==> src/rtl/hope_display60.sv <==
// hope_display60: four-digit multiplexed common-anode 7-segment driver.
// Digits 1:0 show the running 0-59 count, digits 3:2 show the preset.
// Adds leading-zero blanking, a pause blink on the running digits and a
// decimal-point flash after each tens wrap of the timer.
module hope_display60 #(
   parameter int SCAN_DIV    = 1000,
   parameter int BLINK_TICKS = 256,
   parameter int DP_TICKS    = 512,
   parameter bit BLANK_LZ    = 1'b1
) (
   input  logic       Clk,
   input  logic       reset,
   input  logic [7:0] Count60,
   input  logic [7:0] Init_value60,
   input  logic [1:0] carry60,
   input  logic       blink_en,
   output logic [3:0] an,
   output logic [6:0] seg,
   output logic       dp
);

   localparam int PW = (SCAN_DIV > 1) ? $clog2(SCAN_DIV) : 1;
   localparam int BW = (BLINK_TICKS > 1) ? $clog2(BLINK_TICKS) : 1;
   localparam int DW = $clog2(DP_TICKS + 1);

   localparam logic [PW-1:0] PRE_LAST   = PW'(SCAN_DIV - 1);
   localparam logic [BW-1:0] BLINK_LAST = BW'(BLINK_TICKS - 1);
   localparam logic [DW-1:0] DP_LOAD    = DW'(DP_TICKS);

   logic [PW-1:0] prescaler;
   logic [1:0]    sel;
   logic [15:0]   snapshot;
   logic [BW-1:0] blink_cnt;
   logic          blink_phase;
   logic [DW-1:0] dp_cnt;
   logic          carry_s1;
   logic          carry_s2;
   logic          carry_s3;

   logic          tick;
   logic          carry_edge;
   logic [PW-1:0] prescaler_n;
   logic [1:0]    sel_n;
   logic [15:0]   snap_n;
   logic [BW-1:0] blink_cnt_n;
   logic          blink_phase_n;
   logic [DW-1:0] dp_cnt_n;

   logic [3:0]    nibble;
   logic          blank;
   logic [3:0]    an_n;
   logic [6:0]    seg_n;
   logic          dp_n;

   // Only the tens-wrap carry drives the flash; the units carry is ignored.
   logic          unused_carry0;
   assign unused_carry0 = carry60[0];

   // Next-state for scan timing, frame snapshot, blink phase and DP timer.
   // The outputs are decoded from these next values so they change together
   // with sel, one cycle after the tick.
   always_comb begin
      tick          = (prescaler == PRE_LAST);
      carry_edge    = carry_s2 & ~carry_s3;
      prescaler_n   = tick ? '0 : prescaler + PW'(1);
      sel_n         = tick ? sel + 2'd1 : sel;
      snap_n        = (tick && sel == 2'd3) ? {Init_value60, Count60} : snapshot;
      blink_cnt_n   = blink_cnt;
      blink_phase_n = blink_phase;
      dp_cnt_n      = dp_cnt;
      if (!blink_en) begin
         blink_cnt_n   = '0;
         blink_phase_n = 1'b0;
      end else if (tick) begin
         if (blink_cnt == BLINK_LAST) begin
            blink_cnt_n   = '0;
            blink_phase_n = ~blink_phase;
         end else begin
            blink_cnt_n = blink_cnt + BW'(1);
         end
      end
      if (carry_edge) begin
         dp_cnt_n = DP_LOAD;
      end else if (tick && dp_cnt != '0) begin
         dp_cnt_n = dp_cnt - DW'(1);
      end
   end

   // Decode the slot that will be shown next: segment pattern, digit enable
   // with blanking, and the decimal point on the count tens digit.
   always_comb begin
      nibble = snap_n[{sel_n, 2'b00} +: 4];
      case (nibble)
         4'd0:    seg_n = 7'b1000000;
         4'd1:    seg_n = 7'b1111001;
         4'd2:    seg_n = 7'b0100100;
         4'd3:    seg_n = 7'b0110000;
         4'd4:    seg_n = 7'b0011001;
         4'd5:    seg_n = 7'b0010010;
         4'd6:    seg_n = 7'b0000010;
         4'd7:    seg_n = 7'b1111000;
         4'd8:    seg_n = 7'b0000000;
         4'd9:    seg_n = 7'b0010000;
         default: seg_n = 7'b0111111;
      endcase
      blank = (BLANK_LZ && sel_n[0] && nibble == 4'd0) ||
              (blink_en && blink_phase_n && !sel_n[1]);
      an_n  = blank ? 4'b1111 : ~(4'b0001 << sel_n);
      dp_n  = !((sel_n == 2'd1) && (dp_cnt_n != '0) && !blank);
   end

   // State and output registers with synchronous reset.
   always_ff @(posedge Clk) begin
      if (reset) begin
         prescaler   <= '0;
         sel         <= 2'd0;
         snapshot    <= 16'h0000;
         blink_cnt   <= '0;
         blink_phase <= 1'b0;
         dp_cnt      <= '0;
         carry_s1    <= 1'b0;
         carry_s2    <= 1'b0;
         carry_s3    <= 1'b0;
         an          <= 4'b1111;
         seg         <= 7'b1111111;
         dp          <= 1'b1;
      end else begin
         prescaler   <= prescaler_n;
         sel         <= sel_n;
         snapshot    <= snap_n;
         blink_cnt   <= blink_cnt_n;
         blink_phase <= blink_phase_n;
         dp_cnt      <= dp_cnt_n;
         carry_s1    <= carry60[1];
         carry_s2    <= carry_s1;
         carry_s3    <= carry_s2;
         an          <= an_n;
         seg         <= seg_n;
         dp          <= dp_n;
      end
   end

endmodule

==> config.mk <==
export PLATFORM = ihp-sg13g2
export DESIGN_NAME = hope_display60
export DESIGN_NICKNAME = d
export VERILOG_FILES = /design/src/rtl/hope_display60.sv
export SDC_FILE = /design/constraint.sdc
export NUM_CORES = 1
export LEC_CHECK = 0
export BUFFER_PORTS_ARGS = -buffer_cell sg13g2_buf_2
export CELL_PAD_IN_SITES_DETAIL_PLACEMENT = 1
export CELL_PAD_IN_SITES_GLOBAL_PLACEMENT = 2
export CORE_ASPECT_RATIO = 1.1
export CORE_MARGIN = 30
export CORE_UTILIZATION = 43
export DETAILED_ROUTE_END_ITERATION = 10
export PLACE_DENSITY_LB_ADDON = 0.12
export SETUP_SLACK_MARGIN = 0.2
export SYNTH_ARGS = -nofsm -noshare
export SYNTH_HDL_FRONTEND = slang
export SYNTH_SLANG_ARGS = --single-unit
==> constraint.sdc <==
create_clock -name Clk -period 3 [get_ports Clk]
set_input_delay 0.6 -clock Clk [delete_from_list [all_inputs] [get_ports Clk]]
set_output_delay 0.6 -clock Clk [all_outputs]
set_load 0.05 [all_outputs]
==> results.toml, run 1 <==
[placed_design]
gp_congestion = 0.473
place_area_mm2 = 0.00639
port_buffers = 31
dpl.hpwl_um = 7720

[routing]
drt_wl_total_um = 9880
drc = 0
wl_metal4_um = 33
firstDrtPassIters = 4
ant_nets = 0
drtIter0Drc = 108
wl_per_cell_um = 22.1
metal2_length_um = 5780
wl_metal3_um = 4070
dr_total_vias = 2383
viasPerCell = 5.32

[floorplanning]
die_area_mm2 = 0.0308
n_tap_cell = 0
core.rowCount = 31
die_w_um = 170
core_mm2 = 0.0128
die_height_um = 181
initial_core_util = 0.447
ios = 33

[clocking]
cts_max_level = 4
hold_buffers = 0
clk_path_buf_depth = 2
clock-sinks = 62
postCtsSetupRepairBufs = 0
clk_pin_slew_ps = 30
cts_resized = 0
clock_latency_ps = 330
cts_made_buffers = 17
cts-root-buf = "buf_4"
cts_tree = "done"

[timing]
worst_pin_slew_ps = 468
skew_ps = 3.73
rsz0062_at_grt = "false"
slew_headroom = 0.813
holdWs_ps = 273
finalSetupViolCount = 0
fin_crit_sh = 0.633
fin_setup_tns_ps = 0
max_freq_mhz = 527
finalCriticalPeriod_ps = 1900
drv_fanout = 1
hold_viol = 0
slew_viol_final = 0

[synthesis]
synth_area_leaders = "dfrbpq_1 (53%), nand2_1 (6.8%), a21oi_1 (4.6%)"
syn-cell-area_mm2 = 0.00573
synth_top_area_cell = "dfrbpq_1"
ys.flop_type = "dfrbpq_1"
yosysWarnings = 1
synth_top_area_share = 0.530
yosysSeqAreaShare = 0.530
yosysUniqueCellTypes = 35
synthCells = 335
syn_area_per_cell_um2 = 17.1
yosys_register_bits = 62

[final_layout]
syn_to_final_growth_pct = 18.7
drive_above_1_share = 0.129
nets = 469
diodes = 0
layout_common_cells = "dfrbpq_1 (62), tiehi (62), nand2_1 (54)"
stdcell_area_mm2 = 0.00680

[power]
ir_worst_vdd_uv = 5990
powerDensity_mw_per_mm2 = 265
p_leak_uw = 0.363

[run]
drv_cap = 0

[grt]
gr-usage-all-layers = 0.0470
grt_max_degree = 17
grt_overflow = 0
antenna_found_initial = 0
grt_pass1_wl_um = 16500
grt_pass1_vias = 2682

[setup_path]
cp_max_fo = 6
crit_path_start_kind = "flop"
crit_path_end_kind = "flop"
cp.required_ps = 3200
reg2reg_from = "prescaler[5]"
path_class = "flop to flop"
crit_start = "prescaler[5]"
crit_arrival_ps = 2100

[hold_path]
hold_class = "flop to flop"
min-delay-start = "carry_s1"

[outcome]
violations = "fanout limit"
outcome = "finished with violations"
[synthesized netlist by cell type (2+ instances only)]
library cell and count:
and4_1 2, or3_1 2, nor3_2 2, mux2_2 2, o21ai_1 12, buf_1 9, xor2_1 12, buf_8 2
mux2_1 10, nand3_1 18, a21oi_1 29, a21o_1 4, a22oi_1 3, nor2_1 27, and2_1 6, buf_4 5
nand2b_1 13, dfrbpq_1 62, xnor2_1 12, nor3_1 10, nand2_1 54, inv_1 9, or2_1 4, nand4_1 7
a21oi_2 2, nor2b_1 8
[stage by stage]
| stage | util | worst slack, ps | std cells | total power [uW] |
|---|---|---|---|---|
| floorplan | - | 1560 | 396 | 1160 |
| global placement | 0.499 | 1150 | 429 | 1180 |
| detailed placement | 0.499 | 1100 | 429 | 1180 |
| CTS | 0.530 | 1090 | 448 | 1820 |
| global route | 0.530 | 926 | 448 | 1860 |
| finish | 0.530 | 1100 | 448 | 1800 |
[metal layers]
metal	share of wire	track usage	vias up
Metal5	0	0	-
Metal4	0.0033	0	0
Metal3	0.41	0.0674	8
Metal2	0.59	0.126	1040
Metal1	-	-	1335
[cell families after synthesis]
kind of cell / share of synthesized area
AOI/OAI and AO/OA: 0.0846
xor gates and xnor gates: 0.0608
buffers and inverters: 0.0425
DFF: 0.530
muxes: 0.0387
other: 0.00127
and+or+nand+nor: 0.242
[where the power goes]
part           switching (uW)  internal (uW)  total (uW)
clock network             231            403         634
registers                3.33           1120        1120
logic                    32.3           15.3        47.6
total                     267           1530        1800
[state kept, by name, indices dropped and copies added (netlist names)]
register and count:
an 4, blink_cnt 8, blink_phase 1, carry_s1 1, carry_s2 1, carry_s3 1
dp 1, dp_cnt 10, prescaler 10, seg 7, sel 2, snapshot 16
[critical path: stages (launching register included)]
cell and delay (ps):
dfrbpq_1 230, and4_1 200, nand4_1 420, mux2_2 260, mux2_1 170, buf_1 140, and2_1 110, a21oi_1 140
nand3_1 100
[final cells by class]
type | count | area [um^2]
clock buffers | 17 | 392
clock inverters | 2 | 10.9
fillers | 889 | 6030
inverters | 9 | 49.0
multi-input cells | 246 | 2440
flip-flops and latches | 62 | 3040
tie cells | 62 | 450
repair buffers | 50 | 419
[path summary, 6_finish.rpt]
kind	endpoint	slack, ps	cells past startpoint
worst max-delay path	dp	1100	8
worst min-delay path	carry_s2	270	1
worst max register to register	dp	1100	8
worst min register to register	carry_s2	270	1
Note: power is estimated with default switching activity, not from simulation.
==> inputs of run 2 (changes only) <==
--- a/config.mk
+++ b/config.mk
@@ -5,12 +5,13 @@
 export SDC_FILE = /design/constraint.sdc
 export NUM_CORES = 1
 export LEC_CHECK = 0
+export ABC_AREA = 1
 export BUFFER_PORTS_ARGS = -buffer_cell sg13g2_buf_2
 export CELL_PAD_IN_SITES_DETAIL_PLACEMENT = 1
 export CELL_PAD_IN_SITES_GLOBAL_PLACEMENT = 2
 export CORE_ASPECT_RATIO = 1.1
 export CORE_MARGIN = 30
-export CORE_UTILIZATION = 43
+export CORE_UTILIZATION = 34
 export DETAILED_ROUTE_END_ITERATION = 10
 export PLACE_DENSITY_LB_ADDON = 0.12
 export SETUP_SLACK_MARGIN = 0.2
==> constraint.sdc (replaced) <==
create_clock -name Clk -period 1.6 [get_ports Clk]
set_input_delay 0.32 -clock Clk [delete_from_list [all_inputs] [get_ports Clk]]
set_output_delay 0.32 -clock Clk [all_outputs]
set_load 0.05 [all_outputs]
==> run 2 against run 1 <==
  * The flow finishes with violations (fanout limit, setup timing)
  * Count of clock-buffer cells in the layout unchanged
  * Sequential power up 88%
  * Wire length up 23%
  * Synthesized cell count increased by 16%
  * Worst hold slack worse by 140 ps
  * Sequential share of layout area shrank 7.3 points
  * Clock skew barely moved
  * Via count up 24%
  * Fmax up 18%
  * Critical path type unchanged
  * Critical endpoint is now seg[3]
  * Largest cell class unchanged
  * Highest routed layer unchanged
==> results.toml, run 2 <==
[synthesis]
synth.most_common_cell = "nand2_1"
syn_area_per_cell_um2 = 14.8
synth_top_area_share = 0.525
yosys_register_bits = 62
synthCells = 390
ys.flop_type = "dfrbpq_1"
synth_commonest_cells = "nand2_1 (68), dfrbpq_1 (62), nor2_1 (56)"
yosysWarnings = 1
syn-cell-area_mm2 = 0.00578
synth_top_area_cell = "dfrbpq_1"
yosysSeqAreaShare = 0.525
synth_area_leaders = "dfrbpq_1 (53%), nand2_1 (8.5%), nor2_1 (7.0%)"
yosysUniqueCellTypes = 26

[final_layout]
layout_common_cells = "buf_1 (106), tiehi (62), dfrbpq_1 (55)"
largest_reg_flops = 16
fin_util = 0.484
diodes = 0
reg_top3 = "snapshot x16, dp_cnt x10, prescaler x10"
syn_to_final_growth_pct = 41.0
drive_above_1_share = 0.270
nets = 643
final_common_cell = "buf_1"
instances_no_fill = 622
regMostFlops = "snapshot"

[grt]
grt_max_degree = 17
antenna_found_initial = 0
gr-usage-all-layers = 0.0477
grt_pass1_vias = 3329
grt_overflow = 0
grt_pass1_wl_um = 19700

[timing]
worst_pin_slew_ps = 205
fin_ws_ps = -5.24
finalCriticalPeriod_ps = 1610
fin_crit_sh = 1.00
slew_headroom = 0.918
skew_ps = 3.45
max_freq_mhz = 623
fin_setup_tns_ps = -11.5
slew_viol_final = 0
finalSetupViolCount = 4
rsz0062_at_grt = "true"
hold_viol = 0
drv_fanout = 1

[clocking]
clk_pin_slew_ps = 30
clk_path_buf_depth = 2
clock_latency_ps = 340
cts_tree = "done"
clock-sinks = 62
cts-root-buf = "buf_4"
cts_max_level = 4
cts_made_buffers = 17

[power]
ir_worst_vdd_uv = 6300
powerDensity_mw_per_mm2 = 418
p_comb_frac = 0.032
p_switching_uw = 525
p_seq_frac = 0.615
clkPwrFrac = 0.353
p_sw_frac = 0.154
p_int_uw = 2880
total_power_uw = 3410
p_leak_uw = 0.523

[floorplanning]
die_area_mm2 = 0.0363
core_mm2 = 0.0169
ios = 33
n_tap_cell = 0
die_w_um = 184
core.rowCount = 36
initial_core_util = 0.343
die_height_um = 197

[setup_path]
crit_arrival_ps = 1820
slowest_delay_ps = 190
path_class = "flop to flop"
path_cells = "nand2_2 -> buf_2 -> nor3_2 -> nand4_1 -> buf_4 -> buf_16 -> nand2_2 -> nand2_2 -> nand2_2 -> nand2_2 -> nor2_2 -> nand2_2 -> buf_1 -> nand2_2 -> inv_2 -> nand2_2 -> nand3_1"
crit_path_end_kind = "flop"
cp_slowest_cell = "dfrbpq_2"
r2r_setup_slack_ps = -5
cp.required_ps = 1810
crit_top_cell = "nand2_2"
crit_path_start_kind = "flop"
cp_max_fo = 7

[routing]
ant_nets = 0
dr_total_vias = 2950
wl_per_cell_um = 19.5
drtIter0Drc = 115
drc = 0
firstDrtPassIters = 4
drt_wl_total_um = 12100
viasPerCell = 4.74

[placed_design]
placed_cells = 562
port_buffers = 31
gp_congestion = 0.493
dpl.hpwl_um = 9260

[hold_path]
hold_class = "primary input to flop"

[outcome]
violations = "fanout limit, setup timing"
outcome = "finished with violations"

[run]
drv_cap = 0
==> run 2: cell types whose count changed in the layout (fill, tap and decap cells not counted), moves of 10 or more <==
cell     previous run  this run
buf_2              31        45
a21oi_1            29        11
buf_1              19       106
xnor2_1            12         2
inv_1              11        41
inv_2               0        10
mux2_1             10         0
xor2_1             12         0
nand2_2             0        41
nand4_1             7        18
nor2_2              1        21
nor2_1             27        42
==> run 2: critical path: cells and delay by family (launching register included) <==
family                 cells  cell delay (ps)
and+or+nand+nor           12              860
DFF                        1              190
buffers and inverters      5              420
==> run 2: cells by family after synthesis <==
family                    share of synthesized area
AOI/OAI and AO/OA                            0.0430
xor gates and xnor gates                    0.00502
buffers and inverters                        0.0643
DFF                                           0.525
other                                       0.00126
and+or+nand+nor                               0.361
==> run 2: path summary, 6_finish.rpt <==
| kind | endpoint | from | cells past startpoint |
|---|---|---|---|
| worst max register to register | seg[3] | prescaler[1] | 17 |
| worst max-delay path | seg[3] | prescaler[1] | 17 |
| worst min register to register | carry_s2 | carry_s1 | 1 |
| worst min-delay path | carry_s1 | carry60[1] | 2 |
==> run 2: final cells by class <==
cell class | count | area (um^2)
multi-input cells | 268 | 2540
clock inverters | 2 | 10.9
fillers | 1250 | 8700
tie cells | 62 | 450
inverters | 49 | 285
repair buffers | 162 | 1420
flip-flops and latches | 62 | 3050
clock buffers | 17 | 392
==> run 2: power groups by stage <==
stage                     Clock [uW]  Sequential [uW]  Combinational [uW]
after floorplan                    0             2130                44.2
after global placement             0             2110                 101
after detailed placement           0             2120                 102
after CTS                       1240             2100                 105
after global routing            1310             2100                 125
final                           1200             2100                 110
==> run 2: timing repair <==
| item | 4_1_cts | 5_1_grt |
|---|---|---|
| setup buffers | 31 | 10 |
| setup endpoints to repair | 16 | 25 |
| gates resized for setup | 36 | 47 |
| pin swaps | 25 | 19 |
| hold buffers | 0 | 0 |
==> run 2: stage by stage <==
step	hold slack, ps	instance area, um^2	setup WS (ps)
6_report	137	8150	-5.24
5_1_grt	98.9	8150	-153
4_1_cts	123	7870	-12.3
3_5_place_dp	267	7100	-50.2
3_3_place_gp	252	7100	-27.2
2_1_floorplan	246	6230	231
==> run 2: per-layer routing <==
metal   share of wire  routed length (um)  vias up  global-route usage
Metal2           0.58                6990     1245               0.120
Metal5              0                   0        -                   0
Metal3           0.42                5090       15              0.0751
Metal1              -                   -     1690                   -
Metal4         0.0057                  69        0                   0
==> inputs of run 3 (changes only) <==
--- a/config.mk
+++ b/config.mk
@@ -7,11 +7,9 @@
 export LEC_CHECK = 0
 export ABC_AREA = 1
 export BUFFER_PORTS_ARGS = -buffer_cell sg13g2_buf_2
-export CELL_PAD_IN_SITES_DETAIL_PLACEMENT = 1
-export CELL_PAD_IN_SITES_GLOBAL_PLACEMENT = 2
 export CORE_ASPECT_RATIO = 1.1
 export CORE_MARGIN = 30
-export CORE_UTILIZATION = 34
+export CORE_UTILIZATION = 53
 export DETAILED_ROUTE_END_ITERATION = 10
 export PLACE_DENSITY_LB_ADDON = 0.12
 export SETUP_SLACK_MARGIN = 0.2
==> run 3 against run 2 <==
  * The flow still finishes with violations (fanout limit, setup timing)
  * Via count increased by 0.75%
  * Global-route usage is 0.53 points higher
  * Clock skew up 0.73 ps
  * Combinational power decreased by 9.6%
  * Critical path type unchanged
==> results.toml, run 3 (synthesis results as in run 2) <==
[grt]
grt_max_degree = 17
grt_overflow = 0
grtUsagemetal2 = 0.136
grt_pass1_vias = 2862
metal4_usage = 0
antenna_found_initial = 0
gr-usage-all-layers = 0.0529
grt_busiest_layer = "Metal2"
use_metal3 = 0.0823
grt_pass1_wl_um = 16300

[hold_path]
hold_class = "primary input to flop"
whs_path_depth = 2

[timing]
worst_pin_slew_ps = 199
max_freq_mhz = 609
rsz0062_at_grt = "true"
drv_fanout = 1
slew_viol_final = 0
finalSetupViolCount = 8
skew_ps = 4.18
slew_headroom = 0.921
fin_ws_ps = -41.1
fin_setup_tns_ps = -166
hold_viol = 0
fin_crit_sh = 1.03
finalCriticalPeriod_ps = 1640

[outcome]
outcome = "finished with violations"
violations = "fanout limit, setup timing"

[clocking]
clock_latency_ps = 330
clk_path_buf_depth = 2
clk_pin_slew_ps = 30
clock-sinks = 62
cts_max_level = 4
cts_made_buffers = 17
cts_tree = "done"
cts-root-buf = "buf_4"

[setup_path]
path_class = "flop to flop"
crit_path_start_kind = "flop"
reg2reg_depth = 14
crit_path_end_kind = "flop"
slowest_delay_ps = 200
cp.required_ps = 1800
cp_slowest_cell = "dfrbpq_2"
crit_arrival_ps = 1840
crit_top_cell = "buf_1"
path_cells = "nand2_2 -> buf_4 -> nor3_2 -> buf_1 -> buf_1 -> buf_1 -> nand2_2 -> buf_2 -> nor3_2 -> nand3_1 -> nor2b_2 -> and2_1 -> nor2_1 -> nor3_1"
cp_max_fo = 3

[power]
ir_worst_vdd_uv = 5540
p_int_uw = 2880
p_leak_uw = 0.216
p_switching_uw = 503
p_sw_frac = 0.149
powerDensity_mw_per_mm2 = 434
clkPwrFrac = 0.350
p_comb_frac = 0.029
p_seq_frac = 0.620

[floorplanning]
die_height_um = 170
n_tap_cell = 0
core.rowCount = 28
core_mm2 = 0.0105
initial_core_util = 0.553
die_w_um = 160
ios = 33
die_area_mm2 = 0.0271

[final_layout]
largest_reg_flops = 16
final_common_cell = "buf_1"
diodes = 0
reg_top3 = "snapshot x16, dp_cnt x10, prescaler x10"
nets = 605
layout_common_cells = "buf_1 (74), tiehi (62), dfrbpq_1 (56)"
syn_to_final_growth_pct = 34.9
drive_above_1_share = 0.255
instances_no_fill = 584
regMostFlops = "snapshot"

[placed_design]
gp_congestion = 0.503
port_buffers = 31
dpl.hpwl_um = 7520
place_ws_ps = -64.0
placed_cells = 530

[routing]
drc = 0
drtIter0Drc = 146
drt_wl_total_um = 10700
wl_per_cell_um = 18.3
ant_nets = 0
viasPerCell = 5.09
firstDrtPassIters = 4
dr_total_vias = 2972

[run]
drv_cap = 0
==> run 3: changes by cell type in the layout (fill, tap and decap cells not counted), moves of 3 or more <==
cell	change
a21oi_1	+3
inv_1	+3
buf_1	-32
nor2_2	-5
nor2_1	+5
buf_2	-4
nor3_1	-3
nor3_2	+3
nand2_2	-5
a21oi_2	-3
nand2_1	+5
inv_2	-3
==> run 3: final cells by class <==
cell class,instances,area (um^2)
clock inverters,2,10.9
inverters,49,279
repair buffers,124,1100
flip-flops and latches,62,3050
fillers,482,2670
clock buffers,17,392
tie cells,62,450
multi-input cells,268,2510
==> run 3: worst max-delay path: cells and delay by family (launching register included) <==
family | cells | cell delay, ps
DFF | 1 | 200
buffers and inverters | 5 | 430
and+or+nand+nor | 9 | 880
==> run 3: metal layers <==
layer,vias up,routed length (um)
Metal1,1620,-
Metal2,1276,5830
Metal5,-,0
Metal4,0,449
Metal3,76,4430
==> run 3: per-stage QoR <==
step	util	instance area [um^2]	power, uW	hold WS, ps
2_1_floorplan	-	6230	2170	246
3_3_place_gp	0.656	6870	2210	255
3_5_place_dp	0.656	6870	2210	257
4_1_cts	0.721	7550	3400	131
5_1_grt	0.745	7800	3480	105
6_report	0.745	7800	3380	143
==> run 3: final timing paths <==
check | from | slack [ps] | endpoint
max | prescaler[6] | -40 | blink_cnt[6]
max reg2reg | prescaler[6] | -40 | blink_cnt[6]
min | carry60[1] | 140 | carry_s1
min reg2reg | carry_s1 | 260 | carry_s2
==> run 3: repair_timing <==
action | CTS | global route
setup buffers | 23 | 12
pin swaps | 21 | 24
hold buffers | 0 | 0
setup endpoints to repair | 12 | 24
gates resized for setup | 26 | 37
==> run 3: power groups by stage <==
stage | registers [uW] | clock network [uW] | logic, uW
3_5_place_dp | 2120 | 0 | 94.2
2_1_floorplan | 2130 | 0 | 44.2
6_report | 2100 | 1180 | 99.4
4_1_cts | 2100 | 1210 | 95.8
3_3_place_gp | 2120 | 0 | 93.9
5_1_grt | 2100 | 1270 | 111
